--- src/rtl/mem_port_arbiter_pkg.sv ---
// Shared types and constants for the instruction/data memory port arbiter.
package mem_port_arbiter_pkg;

    typedef enum logic [1:0] {
        IDLE    = 2'b00,
        GRANT_I = 2'b01,
        GRANT_D = 2'b10
    } arb_state_e;

    localparam int STARVE_LIMIT_DEF = 4;
    localparam int STREAK_W         = 4;

endpackage

--- src/rtl/mem_arb_starve_ctr.sv ---
// Counts consecutive data grants taken while a fetch waits; forces fetch at the limit.
module mem_arb_starve_ctr
    import mem_port_arbiter_pkg::*;
#(
    parameter int STARVE_LIMIT = STARVE_LIMIT_DEF
) (
    input  logic i_clk,
    input  logic i_reset,
    input  logic i_fetch_req,
    input  logic i_d_grant,
    input  logic i_i_grant,
    output logic o_force_i
);

    localparam logic [STREAK_W-1:0] LIMIT = STREAK_W'(STARVE_LIMIT);

    logic [STREAK_W-1:0] r_streak;

    // Any cycle without a waiting fetch ends the streak.
    always_ff @(posedge i_clk) begin
        if (i_reset) begin
            r_streak <= '0;
        end else if (i_i_grant || !i_fetch_req) begin
            r_streak <= '0;
        end else if (i_d_grant && (r_streak != LIMIT)) begin
            r_streak <= r_streak + 1'b1;
        end
    end

    assign o_force_i = i_fetch_req && (r_streak == LIMIT);

endmodule

--- src/rtl/mem_port_arbiter.sv ---
// Serialises fetch and data requests onto one multi-cycle memory port.
// Data has priority; a starvation counter guarantees fetch progress.
module mem_port_arbiter
    import mem_port_arbiter_pkg::*;
#(
    parameter int DATA_WIDTH   = 32,
    parameter int STARVE_LIMIT = STARVE_LIMIT_DEF
) (
    input  logic                  CLK,
    input  logic                  RESET,
    input  logic                  I_READ,
    input  logic [DATA_WIDTH-1:0] I_ADDRESS,
    output logic [DATA_WIDTH-1:0] I_READDATA,
    output logic                  I_BUSYWAIT,
    input  logic                  D_READ,
    input  logic                  D_WRITE,
    input  logic [DATA_WIDTH-1:0] D_ADDRESS,
    input  logic [DATA_WIDTH-1:0] D_WRITEDATA,
    output logic [DATA_WIDTH-1:0] D_READDATA,
    output logic                  D_BUSYWAIT,
    output logic                  M_READ,
    output logic                  M_WRITE,
    output logic [DATA_WIDTH-1:0] M_ADDRESS,
    output logic [DATA_WIDTH-1:0] M_WRITEDATA,
    input  logic [DATA_WIDTH-1:0] M_READDATA,
    input  logic                  M_BUSYWAIT
);

    arb_state_e            r_state;
    arb_state_e            w_next_state;
    logic                  w_d_req;
    logic                  w_force_i;
    logic                  w_grant_i;
    logic                  w_grant_d;
    logic                  w_done_i;
    logic                  w_done_d;
    logic                  r_m_read;
    logic                  r_m_write;
    logic [DATA_WIDTH-1:0] r_m_address;
    logic [DATA_WIDTH-1:0] r_m_writedata;
    logic [DATA_WIDTH-1:0] r_i_rdata;
    logic [DATA_WIDTH-1:0] r_d_rdata;

    assign w_d_req = D_READ | D_WRITE;

    mem_arb_starve_ctr #(
        .STARVE_LIMIT (STARVE_LIMIT)
    ) u_starve_ctr (
        .i_clk       (CLK),
        .i_reset     (RESET),
        .i_fetch_req (I_READ),
        .i_d_grant   (w_grant_d),
        .i_i_grant   (w_grant_i),
        .o_force_i   (w_force_i)
    );

    always_ff @(posedge CLK) begin
        if (RESET) r_state <= IDLE;
        else       r_state <= w_next_state;
    end

    always_comb begin
        // NOTE: defaults first so every path assigns every output; no latches.
        w_next_state = r_state;
        w_grant_i    = 1'b0;
        w_grant_d    = 1'b0;
        unique case (r_state)
            IDLE: begin
                if (w_d_req && !w_force_i) begin
                    w_next_state = GRANT_D;
                    w_grant_d    = 1'b1;
                end else if (I_READ) begin
                    w_next_state = GRANT_I;
                    w_grant_i    = 1'b1;
                end
            end
            GRANT_I: if (!M_BUSYWAIT) w_next_state = IDLE;
            GRANT_D: if (!M_BUSYWAIT) w_next_state = IDLE;
            default: w_next_state = IDLE;
        endcase
    end

    // A transaction only completes outside reset, so BUSYWAIT tracks raw requests then.
    always_comb begin
        w_done_i   = (r_state == GRANT_I) && !M_BUSYWAIT && !RESET;
        w_done_d   = (r_state == GRANT_D) && !M_BUSYWAIT && !RESET;
        I_BUSYWAIT = I_READ  && !w_done_i;
        D_BUSYWAIT = w_d_req && !w_done_d;
        I_READDATA = (r_state == GRANT_I) ? M_READDATA : r_i_rdata;
        D_READDATA = (r_state == GRANT_D) ? M_READDATA : r_d_rdata;
    end

    // NOTE: sequential state uses non-blocking assignments so all registers see pre-edge values.
    always_ff @(posedge CLK) begin
        if (RESET) begin
            r_m_read      <= 1'b0;
            r_m_write     <= 1'b0;
            r_m_address   <= '0;
            r_m_writedata <= '0;
            r_i_rdata     <= '0;
            r_d_rdata     <= '0;
        end else begin
            if (w_grant_d) begin
                r_m_address   <= D_ADDRESS;
                r_m_writedata <= D_WRITEDATA;
                r_m_write     <= D_WRITE;
                r_m_read      <= D_READ & ~D_WRITE;
            end else if (w_grant_i) begin
                r_m_address <= I_ADDRESS;
                r_m_read    <= 1'b1;
                r_m_write   <= 1'b0;
            end else if (w_done_i || w_done_d) begin
                r_m_read  <= 1'b0;
                r_m_write <= 1'b0;
            end
            // Data is kept only if the requester is still waiting for a read.
            if (w_done_i && I_READ)             r_i_rdata <= M_READDATA;
            if (w_done_d && D_READ && r_m_read) r_d_rdata <= M_READDATA;
        end
    end

    assign M_READ      = r_m_read;
    assign M_WRITE     = r_m_write;
    assign M_ADDRESS   = r_m_address;
    assign M_WRITEDATA = r_m_writedata;

endmodule
--- config.mk ---
export PLATFORM = ihp-sg13g2
export DESIGN_NAME = mem_port_arbiter
export DESIGN_NICKNAME = d
export VERILOG_FILES = /design/src/rtl/mem_port_arbiter_pkg.sv /design/src/rtl/mem_arb_starve_ctr.sv /design/src/rtl/mem_port_arbiter.sv
export SDC_FILE = /design/constraint.sdc
export NUM_CORES = 1
export LEC_CHECK = 0
export BUFFER_PORTS_ARGS = -buffer_cell sg13g2_buf_4
export CORE_ASPECT_RATIO = 1.25
export CORE_MARGIN = 25
export CORE_UTILIZATION = 40
export DETAILED_ROUTE_END_ITERATION = 8
export PLACE_DENSITY = 0.72
export REMOVE_ABC_BUFFERS = 1
export SYNTH_ARGS = -nofsm -noshare
export SYNTH_HDL_FRONTEND = slang
export SYNTH_HIERARCHICAL = 1
export SYNTH_SLANG_ARGS = --single-unit
export TNS_END_PERCENT = 5
--- constraint.sdc ---
create_clock -name CLK -period 1.3 [get_ports CLK]
set_input_delay 0.065 -clock CLK [delete_from_list [all_inputs] [get_ports CLK]]
set_output_delay 0.065 -clock CLK [all_outputs]
set_load 0.1 [all_outputs]
---- Yosys cells after proc, flatten, opt, wreduce, memory -nomap -nowiden ----
Cells that the tools add are included.
cells by class
  add/subtract/negate cells ............... 1
  multiply operators ...................... 0
  div/mod/pow operators ................... 0
  order comparisons ....................... 0
  equal/unequal tests ..................... 6
  shift-type cells ........................ 0
  muxes and demuxes ....................... 18
  bitwise logic cells ..................... 3
  reduce and logical (&&, ||, !) cells .... 26
operators with widths
  operator                                                          number
  32-bit two-way mux                                                4
  1-bit logical AND                                                 12
  1-bit two-way mux                                                 10
  1-bit zero test                                                   6
  2-bit two-way mux                                                 3
  4-bit by 1-bit adder with 4-bit output (second input constant)    1
  4-bit by 3-bit == test with 1-bit output (second input constant)  1
  4-bit by 3-bit != test with 1-bit output (second input constant)  1
  2-bit case mux with 2 select lines                                1
  2-bit OR reduction                                                2
  3-bit != test (second input constant)                             1
  3-bit nonzero test                                                1
  2-bit by 1-bit == test with 1-bit output (second input constant)  1
  2-bit == test (second input constant)                             1
  2-bit zero test                                                   1
  1-bit logical OR                                                  2
  2-bit != test (second input constant)                             1
  2-bit AND reduction                                               1
  2-bit nonzero test                                                1
  1-bit AND                                                         1
  1-bit NOT                                                         1
  1-bit OR                                                          1
word-level totals
  bits in registers ....................... 136
  latch bits .............................. 0
  memory bits (writable) .................. 0
  ROM bits ................................ 0
  bits of input ports ..................... 134
  output and inout port bits .............. 132
  logic and storage cells ................. 62
  memories kept ........................... 0

---- Depth between registers and ports, before layout ----
Gate-level depths: netlist of the first run.
  depth after elaboration ................. 8
  mapped depth ............................ 11
  mapped depth without buffers ............ 8

---- Hierarchy ----
Netlist of the first run, hierarchy kept.
by module, submodules not included
  module              instances  cells each  area each (sq um)  sequential area each (sq um)
  mem_port_arbiter    1          786         13,045.5           6,466.5
  mem_arb_starve_ctr  1          21          370.1              196.0

---- Worst setup path before layout of the first run ----
OpenSTA, ideal clock, no wires.
  path kind ............................... register to output
  from .................................... register r_state[1]
  to ...................................... output D_BUSYWAIT
  data arrival time ....................... 1.244 ns
  required time ........................... 1.235 ns
  slack ................................... -0.009 ns
  cell stages (with the launch flop) ...... 6
  buffers on the path ..................... 3
  cell sequence ........................... dfrbpq_1 -> buf_8 -> nor2b_1 -> buf_4 -> buf_1 -> a21oi_1
between the ends
  cells in the longest elaborated chain, start to end .. 5
ends and longest elaborated chain
  what                             line                    RTL
  from (decl)                      mem_port_arbiter.sv:29  arb_state_e r_state;
  from (signal assigned)           mem_port_arbiter.sv:59  else r_state <= w_next_state;
  2-bit == test                    mem_port_arbiter.sv:86  w_done_d = (r_state == GRANT_D) && !M_BUSYWAIT && !RESET;
  1-bit logical AND (2 in series)  mem_port_arbiter.sv:86
  1-bit zero test                  mem_port_arbiter.sv:88  D_BUSYWAIT = w_d_req && !w_done_d;
  1-bit logical AND                mem_port_arbiter.sv:88
  to (decl)                        mem_port_arbiter.sv:20  output logic D_BUSYWAIT,
No other way between the ends.

---- Final worst setup path of the first run ----
  from .................................... register r_state[1]
  to ...................................... output D_READDATA[16]
between the ends
  cells in the longest elaborated chain, start to end .. 2
ends and longest elaborated chain
  what                line                    RTL
  2-bit == test       mem_port_arbiter.sv:90  D_READDATA = (r_state == GRANT_D) ? M_READDATA : r_d_rdata;
  32-bit two-way mux  mem_port_arbiter.sv:90
  to (decl)           mem_port_arbiter.sv:19  output logic [DATA_WIDTH-1:0] D_READDATA,
No other way between the ends.

==> key figures, run 1 <==
Logic synthesis
  • Post-Syn Area per Cell: 16.62 um^2
  • Most common cell in the synthesized netlist: nand2_1
  • Top cell type's share of synthesized area: 49.66%
  • Register area share after synthesis: 49.66%
  • Top cells by count, synth: nand2_1, dfrbpq_1, a21oi_1
  • FF+latch count, synth: 136
  • Area leader, netlist: dfrbpq_1
  • Synth Instances: 807
  • Synth Flop Type: dfrbpq_1
  • Largest cells by area after synthesis: dfrbpq_1, nand2_1, mux2_1
  • Yosys warns: 4
  • Netlist cell types: 29
  • Mapped Area: 13420 um^2

Setup path
  • CP Max Fanout: 5
  • R2R cell count: 10
  • Worst flop-to-flop path endpoint: r_i_rdata[2]$_SDFFE_PP0P_
  • Critical Path Start Type: register
  • Crit end category: primary output
  • CP required: 1.24 ns
  • R2R Setup Slk: 0.03 ns
  • CP Data Arrival Time: 1.26 ns
  • WS Path Type: reg2out
  • RR Startpoint: r_state[0]$_SDFFE_PP0P_

CTS
  • Clock Latency Late Sink: 0.36 ns
  • Clk sinks: 136
  • Clock slew at reported path FFs: 0.02 ns
  • CTS Buffer Depth: 3
  • Num CTS Buffers: 49
  • Root buf cell: buf_8
  • H-tree depth: 5
  • CTS tree: built

Routing
  • DR pass1 iterations: 4
  • Detailed Route WL: 38610 um
  • Metal2 WL: 22650 um
  • Metal3 WL: 14840 um
  • DR vias: 7385
  • DRC: 0
  • Metal4 wire len: 1120 um
  • Final ANT Viol Nets: 0
  • Starting DRC count in detailed routing: 412
  • DR vias/cell: 5.245
  • Wire per inst: 27.42 um

Hold path
  • Hold path depth: 5
  • HP Class: in2reg
  • Hold path start: I_ADDRESS[20]
  • Hold EP: M_ADDRESS[20]$_SDFFE_PP0P_

Floorplanning
  • Die width: 213.8 um
  • Core Area: 32700 um^2
  • DIE HEIGHT: 254.8 um
  • Floorplan row count: 53
  • IO Count: 266
  • Tap Cells: 0
  • Starting Density: 41.03%
  • Die area: 54470 um^2

STA
  • Hold Violations, Final: 0
  • Max Clock Freq: 752.6 MHz
  • Max-fanout violation count: 1
  • Final min period: 1.329 ns
  • RSZ-0062 raised after global routing: yes
  • Setup-failing EPs final: 3
  • Final Worst Setup Slack: -0.02870 ns
  • Final period utilization: 102.2%
  • Max Slew Vio Count: 0
  • Least-Margin Pin Slew: 0.2221 ns
  • Relative slew slack: 91.14%
  • Post-route setup TNS: -0.05366 ns
  • Final clock skew: 0.003550 ns

Placed design
  • Port bufs: 265
  • Placer Congestion: 0.5585
  • DP Wirelength: 28770 um
  • Pre-CTS setup slack: -0.01562 ns

Power
  • Pwr dens: 614.1 nW/um^2
  • PnR Total Power: 13.83 mW
  • Leakage power: 872.1 nW
  • Peak VDD IR: 15.35 mV

Layout
  • Area of the multi-input gates: 6047 um^2
  • Sequential cell area: 6666 um^2
  • # diodes: 0
  • Filler cell count in the final layout: 1498
  • Share of post-route cells with drive strength above 1: 32.17%
  • Layout area overhead: 67.85%
  • Final #Nets: 1536

GRT
  • GRT overflow: 0
  • Antenna violations before repair: 0
  • Total GRT Usage: 9.338%
  • Number of global-route vias before repair: 7723
  • Maximum number of pins on one net before global-route repair: 17
  • First-pass GRT wire length: 57250 um

Outcome
  • Failing checks: fanout limit, setup timing
  • Status: finished, violations left

Run
  • Maxcap violations: 0
area by class of cell:
class / instances / share of cell area, %
timing repair buffer: 483 / 32.16
sequential: 136 / 29.60
clock buffer: 49 / 6.680
clock inverter: 8 / 0.1934
tie: 136 / 4.383
inverter: 4 / 0.1289
multi-input combinational: 592 / 26.86
worst max-delay path: stages (launching register included):
cell and delay (ns):
dfrbpq_2 0.19, nor2b_2 0.16, buf_8 0.12, buf_2 0.11, mux2_1 0.20, buf_8 0.12
sequential cells by signal (all words and copies together) (netlist names):
| signal | cells |
|---|---|
| M_ADDRESS | 32 |
| M_WRITEDATA | 32 |
| r_d_rdata | 32 |
| r_i_rdata | 32 |
| u_starve_ctr/r_streak | 4 |
| r_state | 2 |
| M_READ | 1 |
| M_WRITE | 1 |
cell families (layout without fill, tap and decap cells):
family	after synthesis	after routing	share of synthesized area, %
simple gates	355	355	22.88
compound gates	168	168	12.58
flops	136	136	49.66
buf+inv	77	544	5.545
mux	65	65	8.791
xor+xnor	4	4	0.4328
other cells	2	136	0.1082
power breakdown:
part	total [mW]	switching, mW	internal, mW
Clock	5.19	1.53	3.66
Combinational	2.64	1.61	1.03
Sequential	5.99	0.0766	5.92
Total	13.8	3.22	10.6
layout by cell type (no fill, tap or decap), types with 31 or more instances in the layout:
| cell type | netlist | routed |
|---|---|---|
| or3_1 | 33 | 33 |
| nor3_1 | 39 | 34 |
| mux2_1 | 65 | 65 |
| dlygate4sd3_1 | 0 | 80 |
| a21oi_1 | 102 | 101 |
| o21ai_1 | 36 | 36 |
| tiehi | 2 | 136 |
| nand2_1 | 165 | 165 |
| a21oi_2 | 30 | 31 |
| buf_1 | 41 | 76 |
| buf_8 | 4 | 116 |
| nor2_1 | 38 | 37 |
| dfrbpq_1 | 136 | 134 |
| buf_4 | 13 | 216 |
| nor2b_1 | 37 | 36 |
metrics by stage:
step / cell area, um^2 / cells / utilization [%] / hold WS [ns]
2_1_floorplan: 13670 / 868 / - / 0.1149
3_3_place_gp: 18710 / 1256 / 57.23 / 0.2350
3_5_place_dp: 18710 / 1256 / 57.23 / 0.2391
4_1_cts: 22290 / 1403 / 68.17 / 0.0006779
5_1_grt: 22520 / 1408 / 68.87 / 0.01246
6_report: 22520 / 1408 / 68.87 / 0.01862
layer usage:
layer / global-route usage [%] / part of all wire (%)
Metal2: 25.26 / 59
Metal3: 13.16 / 38
Metal4: 0.1754 / 2.9
Metal5: 0 / 0
what timing repair did:
action | in CTS | in global routing
setup buffers | 11 | 4
setup endpoints to repair | 86 | 160
gates cloned | 0 | 0
hold buffers | 79 | 1
endpoints found under the hold margin | 114 | 1
pin swaps | 2 | 3
gates resized for setup | 82 | 34
how the worst max path moves through the flow:
stage / startpoint / to / slack [ns] / cells after the start
4_1_cts: r_state[1]$_SDFFE_PP0P_ / D_READDATA[13] / -0.007 / 5
3_3_place_gp: u_starve_ctr/r_streak[2]$_SDFFE_PP0P_ / M_WRITEDATA[14]$_SDFFE_PP0P_ / 0.06 / 8
5_1_grt: r_state[1]$_SDFFE_PP0P_ / D_READDATA[16] / -0.12 / 5
3_5_place_dp: u_starve_ctr/r_streak[2]$_SDFFE_PP0P_ / M_WRITEDATA[10]$_SDFFE_PP0P_ / -0.02 / 8
6_report: r_state[1]$_SDFFE_PP0P_ / D_READDATA[16] / -0.03 / 5
2_1_floorplan: r_state[1]$_SDFFE_PP0P_ / r_d_rdata[0]$_SDFFE_PP0P_ / -1.61 / 4
(Power assumes the default switching activity.)
==> run 2: changes to the inputs <==
--- a/config.mk
+++ b/config.mk
@@ -10,6 +10,7 @@
 export CORE_MARGIN = 25
 export CORE_UTILIZATION = 40
 export DETAILED_ROUTE_END_ITERATION = 8
+export MAX_ROUTING_LAYER = Metal4
 export PLACE_DENSITY = 0.72
 export REMOVE_ABC_BUFFERS = 1
 export SYNTH_ARGS = -nofsm -noshare
==> run 2 against run 1 <==
Setup slack about the same. Largest power group unchanged. First-iteration DRC count up 6.1%. Worst hold slack got worse by 0.0012 ns. The flow still finishes with violations (fanout limit, setup timing). Non-clock buffer count stayed put.
==> key figures, run 2 (synthesis results as in run 1) <==
Setup path
  • Crit path top cell by count: buf_8
  • Critical Path Start Type: register
  • Cell breakdown of the critical path: nor2b_2, buf_8, buf_2, mux2_1, buf_8
  • R2R cell count: 10
  • Family with the most delay on the worst path: buffers and inverters
  • Worst flop-to-flop path endpoint: r_i_rdata[27]$_SDFFE_PP0P_
  • CP required: 1.24 ns
  • CP Max Fanout: 5
  • Crit path from: r_state[1]$_SDFFE_PP0P_
  • CP Data Arrival Time: 1.26 ns
  • Worst Path Buf+Inv: 3
  • RR Startpoint: r_state[0]$_SDFFE_PP0P_
  • Crit end category: primary output
  • R2R Setup Slk: 0.03 ns
  • CP max stage delay: 0.20 ns
  • WS Path Type: reg2out
  • Slowest-stage cell, CP: mux2_1

Layout
  • Most frequent cells in the layout: buf_4, nand2_1, tiehi
  • Post-layout instance area: 22520 um^2
  • Layout area overhead: 67.85%
  • Most common cell after layout, fill and taps aside: buf_4
  • Share of post-route cells with drive strength above 1: 32.17%
  • Final #Nets: 1536
  • # diodes: 0

Routing
  • Starting DRC count in detailed routing: 437
  • Final ANT Viol Nets: 0
  • Detailed Route WL: 38580 um
  • Metal2 WL: 22570 um
  • Metal4 wire len: 1124 um
  • Metal3 WL: 14890 um
  • DRC: 0
  • DR pass1 iterations: 4
  • DR vias/cell: 5.232
  • Wire per inst: 27.40 um
  • DR vias: 7367

Floorplanning
  • Tap Cells: 0
  • Starting Density: 41.03%
  • Core Area: 32700 um^2
  • DIE HEIGHT: 254.8 um
  • Die area: 54470 um^2
  • IO Count: 266
  • Floorplan row count: 53
  • Die width: 213.8 um

CTS
  • H-tree depth: 5
  • CTS tree: built
  • Num CTS Buffers: 49
  • Root buf cell: buf_8
  • Clock slew at reported path FFs: 0.02 ns
  • Clock Latency Late Sink: 0.36 ns
  • Clk sinks: 136
  • CTS Buffer Depth: 3

Hold path
  • HP Class: in2reg
  • Hold EP: M_ADDRESS[20]$_SDFFE_PP0P_
  • Hold path depth: 5
  • Hold path start: I_ADDRESS[20]

STA
  • Hold Violations, Final: 0
  • RSZ-0062 raised after global routing: yes
  • Relative slew slack: 91.12%
  • Final period utilization: 102.2%
  • Setup-failing EPs final: 3
  • Final min period: 1.328 ns
  • Max Slew Vio Count: 0
  • Final Worst Setup Slack: -0.02847 ns
  • Final clock skew: 0.004349 ns
  • Max-fanout violation count: 1
  • Max Clock Freq: 752.7 MHz
  • Least-Margin Pin Slew: 0.2227 ns

Placed design
  • Pre-CTS setup slack: -0.01562 ns
  • Port bufs: 265
  • DP Wirelength: 28770 um
  • Placer Congestion: 0.6965
  • Post-DP Area: 18710 um^2

Power
  • Sw power: 3.215 mW
  • Int Power: 10.61 mW
  • Flop pwr share: 43.4%
  • Peak VDD IR: 15.36 mV
  • Leakage power: 872.1 nW
  • Gate power share: 19.1%
  • Pwr dens: 614.0 nW/um^2
  • Clock power share: 37.6%
  • Fraction of power spent switching nets: 23.25%

GRT
  • Antenna violations before repair: 0
  • Number of global-route vias before repair: 7755
  • First-pass GRT wire length: 57520 um
  • Maximum number of pins on one net before global-route repair: 17
  • Total GRT Usage: 12.89%
  • GRT overflow: 0

Outcome
  • Status: finished, violations left
  • Failing checks: fanout limit, setup timing

Run
  • Maxcap violations: 0
-- run 2: final cells by class --
type / instances / area, um^2
Clock buffer: 49 / 1504
Clock inverter: 8 / 43.55
Fill cell: 1498 / 10180
Inverter: 4 / 29.03
Multi-Input combinational cell: 592 / 6047
Sequential cell: 136 / 6666
Tie cell: 136 / 987.0
Timing Repair Buffer: 483 / 7241
-- run 2: how the worst max path moves through the flow --
stage	endpoint	slack, ns	cells after the start
global placement	M_WRITEDATA[14]$_SDFFE_PP0P_	0.06	8
CTS	D_READDATA[13]	-0.007	5
detailed placement	M_WRITEDATA[10]$_SDFFE_PP0P_	-0.02	8
floorplan	r_d_rdata[0]$_SDFFE_PP0P_	-1.61	4
global route	D_READDATA[16]	-0.12	5
finish	D_READDATA[16]	-0.03	5
-- run 2: power by group through the flow --
stage / sequential [mW] / clock, mW / combinational (mW)
after floorplan: 6.65 / 0 / 0.784
after global placement: 6.03 / 0 / 2.28
after detailed placement: 6.04 / 0 / 2.29
after CTS: 5.99 / 5.24 / 2.57
after global routing: 6.01 / 5.46 / 2.77
final: 5.99 / 5.19 / 2.64
-- run 2: repair_timing --
item,4_1_cts,5_1_grt
endpoints found under the hold margin,114,1
hold buffers,79,1
gates resized for setup,82,34
endpoints found under the setup margin,86,160
pin swaps,2,3
setup buffers,11,4
-- run 2: metrics by stage --
step,power [mW],std cells,hold slack [ns],util (%),TNS [ns]
after floorplan,7.432,868,0.1149,-,-206.75
after global placement,8.309,1256,0.2350,57.23,0
after detailed placement,8.324,1256,0.2391,57.23,-0.02836
after CTS,13.80,1403,0.0006779,68.17,-0.02895
after global routing,14.24,1408,0.01149,68.87,-4.502
final,13.83,1408,0.01743,68.87,-0.05428
-- run 2: per-layer routing --
| layer | up-vias | part of all wire, % | global-route usage, % |
|---|---|---|---|
| Metal1 | 3897 | - | - |
| Metal2 | 3309 | 58 | 25.17 |
| Metal3 | 161 | 39 | 13.18 |
| Metal4 | 0 | 2.9 | 0.2631 |
| Metal5 | - | 0 | - |
-- run 2: worst reg2reg max path, stage delays in order (launching register included) --
cell	delay (ns)
dfrbpq_2	0.22
nand2b_1	0.11
buf_1	0.09
buf_1	0.06
buf_1	0.07
buf_1	0.07
nor4_2	0.13
buf_8	0.13
buf_4	0.14
nand2_2	0.07
a21oi_2	0.06
==> run 3: changes to the inputs <==
--- a/config.mk
+++ b/config.mk
@@ -9,6 +9,7 @@
 export CORE_ASPECT_RATIO = 1.25
 export CORE_MARGIN = 25
 export CORE_UTILIZATION = 40
+export CTS_BUF_LIST = sg13g2_buf_4 sg13g2_buf_8
 export DETAILED_ROUTE_END_ITERATION = 8
 export MAX_ROUTING_LAYER = Metal4
 export PLACE_DENSITY = 0.72
==> run 3 against run 2 <==
The flow finishes with violations (fanout limit). Die area unchanged. Worst hold slack gained 0.036 ns. Critical path type unchanged. Via count down 1.4%. Register-to-register slack gained 0.02 ns. Non-clock buffer count decreased by 18. Fmax up 6.3%. Total power shrank 7.9%. Setup slack better by 0.079 ns. Clock-buffer cell count is the same. Cell count decreased by 1.3%. Wire length fell by 2.6%.
==> key figures, run 3 (synthesis results as in run 1) <==
Layout
  • Final #Nets: 1518
  • Layout Utilization: 66.62%
  • # diodes: 0
  • Post-layout instance area: 21780 um^2
  • Layout area overhead: 62.36%
  • Most common cell after layout, fill and taps aside: buf_4
  • Most frequent cells in the layout: buf_4, nand2_1, tiehi
  • Non-Filler Instances: 1390
  • Filler cell count in the final layout: 1545
  • Share of post-route cells with drive strength above 1: 32.16%

Hold path
  • HP Class: in2reg
  • Hold EP: r_i_rdata[4]$_SDFFE_PP0P_
  • Hold path depth: 3
  • Hold path start: RESET

GRT
  • GRT overflow: 0
  • Antenna violations before repair: 0
  • Total GRT Usage: 12.49%
  • First-pass GRT wire length: 55860 um
  • Maximum number of pins on one net before global-route repair: 17
  • Number of global-route vias before repair: 7659

CTS
  • Clock Latency Late Sink: 0.30 ns
  • Num CTS Buffers: 49
  • H-tree depth: 5
  • Root buf cell: buf_8
  • CTS tree: built
  • Clk sinks: 136
  • Clock slew at reported path FFs: 0.02 ns
  • CTS Buffer Depth: 3

Setup path
  • R2R Setup Slk: 0.05 ns
  • Critical Path Start Type: register
  • CP required: 1.24 ns
  • Worst flop-to-flop path endpoint: M_WRITEDATA[1]$_SDFFE_PP0P_
  • RR Startpoint: r_state[1]$_SDFFE_PP0P_
  • CP Data Arrival Time: 1.18 ns
  • R2R cell count: 8
  • WS Path Type: reg2out
  • Crit end category: primary output
  • CP Max Fanout: 5

Placed design
  • Pre-CTS setup slack: -0.01562 ns
  • Port bufs: 265
  • Placer Congestion: 0.6965
  • DP Cell Count: 1256
  • Post-DP Area: 18710 um^2
  • DP Wirelength: 28770 um

Floorplanning
  • IO Count: 266
  • Floorplan row count: 53
  • Starting Density: 41.03%
  • Die width: 213.8 um
  • Tap Cells: 0
  • Core Area: 32700 um^2
  • DIE HEIGHT: 254.8 um
  • Die area: 54470 um^2

STA
  • Least-Margin Pin Slew: 0.2238 ns
  • Setup-failing EPs final: 0
  • Hold Violations, Final: 0
  • Final Worst Setup Slack: 0.05035 ns
  • Max-fanout violation count: 1
  • Post-route setup TNS: 0 ns
  • Max Clock Freq: 800.2 MHz
  • Final worst hold slack: 0.05313 ns
  • Relative slew slack: 91.08%
  • Final min period: 1.250 ns
  • RSZ-0062 raised after global routing: yes
  • Final period utilization: 96.13%
  • Final clock skew: 0.004801 ns
  • Max Slew Vio Count: 0

Power
  • Leakage power: 896.7 nW
  • PnR Total Power: 12.74 mW
  • Peak VDD IR: 12.83 mV
  • Pwr dens: 584.7 nW/um^2

Run
  • Maxcap violations: 0

Routing
  • Detailed Route WL: 37570 um
  • DR pass1 iterations: 4
  • Wire per inst: 27.03 um
  • DRC: 0
  • Starting DRC count in detailed routing: 374
  • DR vias/cell: 5.224
  • Final ANT Viol Nets: 0
  • DR vias: 7262

Outcome
  • Status: finished, violations left
  • Failing checks: fanout limit
==> run 3: area by class of cell <==
| class | count | area [um^2] | area share, % |
|---|---|---|---|
| tie | 136 | 987.0 | 4.531 |
| timing repair buffer | 465 | 6871 | 31.55 |
| inverter | 4 | 27.22 | 0.1249 |
| clock buffer | 49 | 1156 | 5.306 |
| multi-input combinational | 592 | 6031 | 27.69 |
| clock inverter | 8 | 43.55 | 0.1999 |
| sequential | 136 | 6666 | 30.60 |
==> run 3: worst max path at each step <==
stage / slack [ns] / cells after the start / end / from
after floorplan: -1.61 / 4 / r_d_rdata[0]$_SDFFE_PP0P_ / r_state[1]$_SDFFE_PP0P_
after global placement: 0.06 / 8 / M_WRITEDATA[14]$_SDFFE_PP0P_ / u_starve_ctr/r_streak[2]$_SDFFE_PP0P_
after detailed placement: -0.02 / 8 / M_WRITEDATA[10]$_SDFFE_PP0P_ / u_starve_ctr/r_streak[2]$_SDFFE_PP0P_
after CTS: 0.0006 / 5 / I_READDATA[23] / r_state[0]$_SDFFE_PP0P_
after global routing: -0.04 / 5 / D_READDATA[15] / r_state[1]$_SDFFE_PP0P_
final: 0.05 / 5 / D_READDATA[3] / r_state[1]$_SDFFE_PP0P_
==> run 3: what timing repair did <==
item                                    in CTS  in global routing
endpoints found under the hold margin      104                  0
endpoints found under the setup margin      68                123
gates resized for setup                     51                 45
setup buffers                                5                  5
pin swaps                                    1                  3
hold buffers                                67                  0
==> run 3: critical path: stages (launching register included) <==
cell and delay (ns):
dfrbpq_2 0.19, nor2b_2 0.16, buf_8 0.12, buf_2 0.10
mux2_1 0.19, buf_8 0.12
==> run 3: routing by layer <==
layer,track usage [%],routed length (um),part of all wire (%)
Metal2,23.92,21740,58
Metal3,13.08,14880,40
Metal4,0.3189,952,2.5
Metal5,-,0,0
==> run 3: power by group <==
part / total (mW) / switching [mW] / internal (mW)
registers: 5.99 / 0.0770 / 5.92
logic: 2.58 / 1.59 / 0.989
clock network: 4.16 / 1.39 / 2.77
total: 12.7 / 3.06 / 9.68
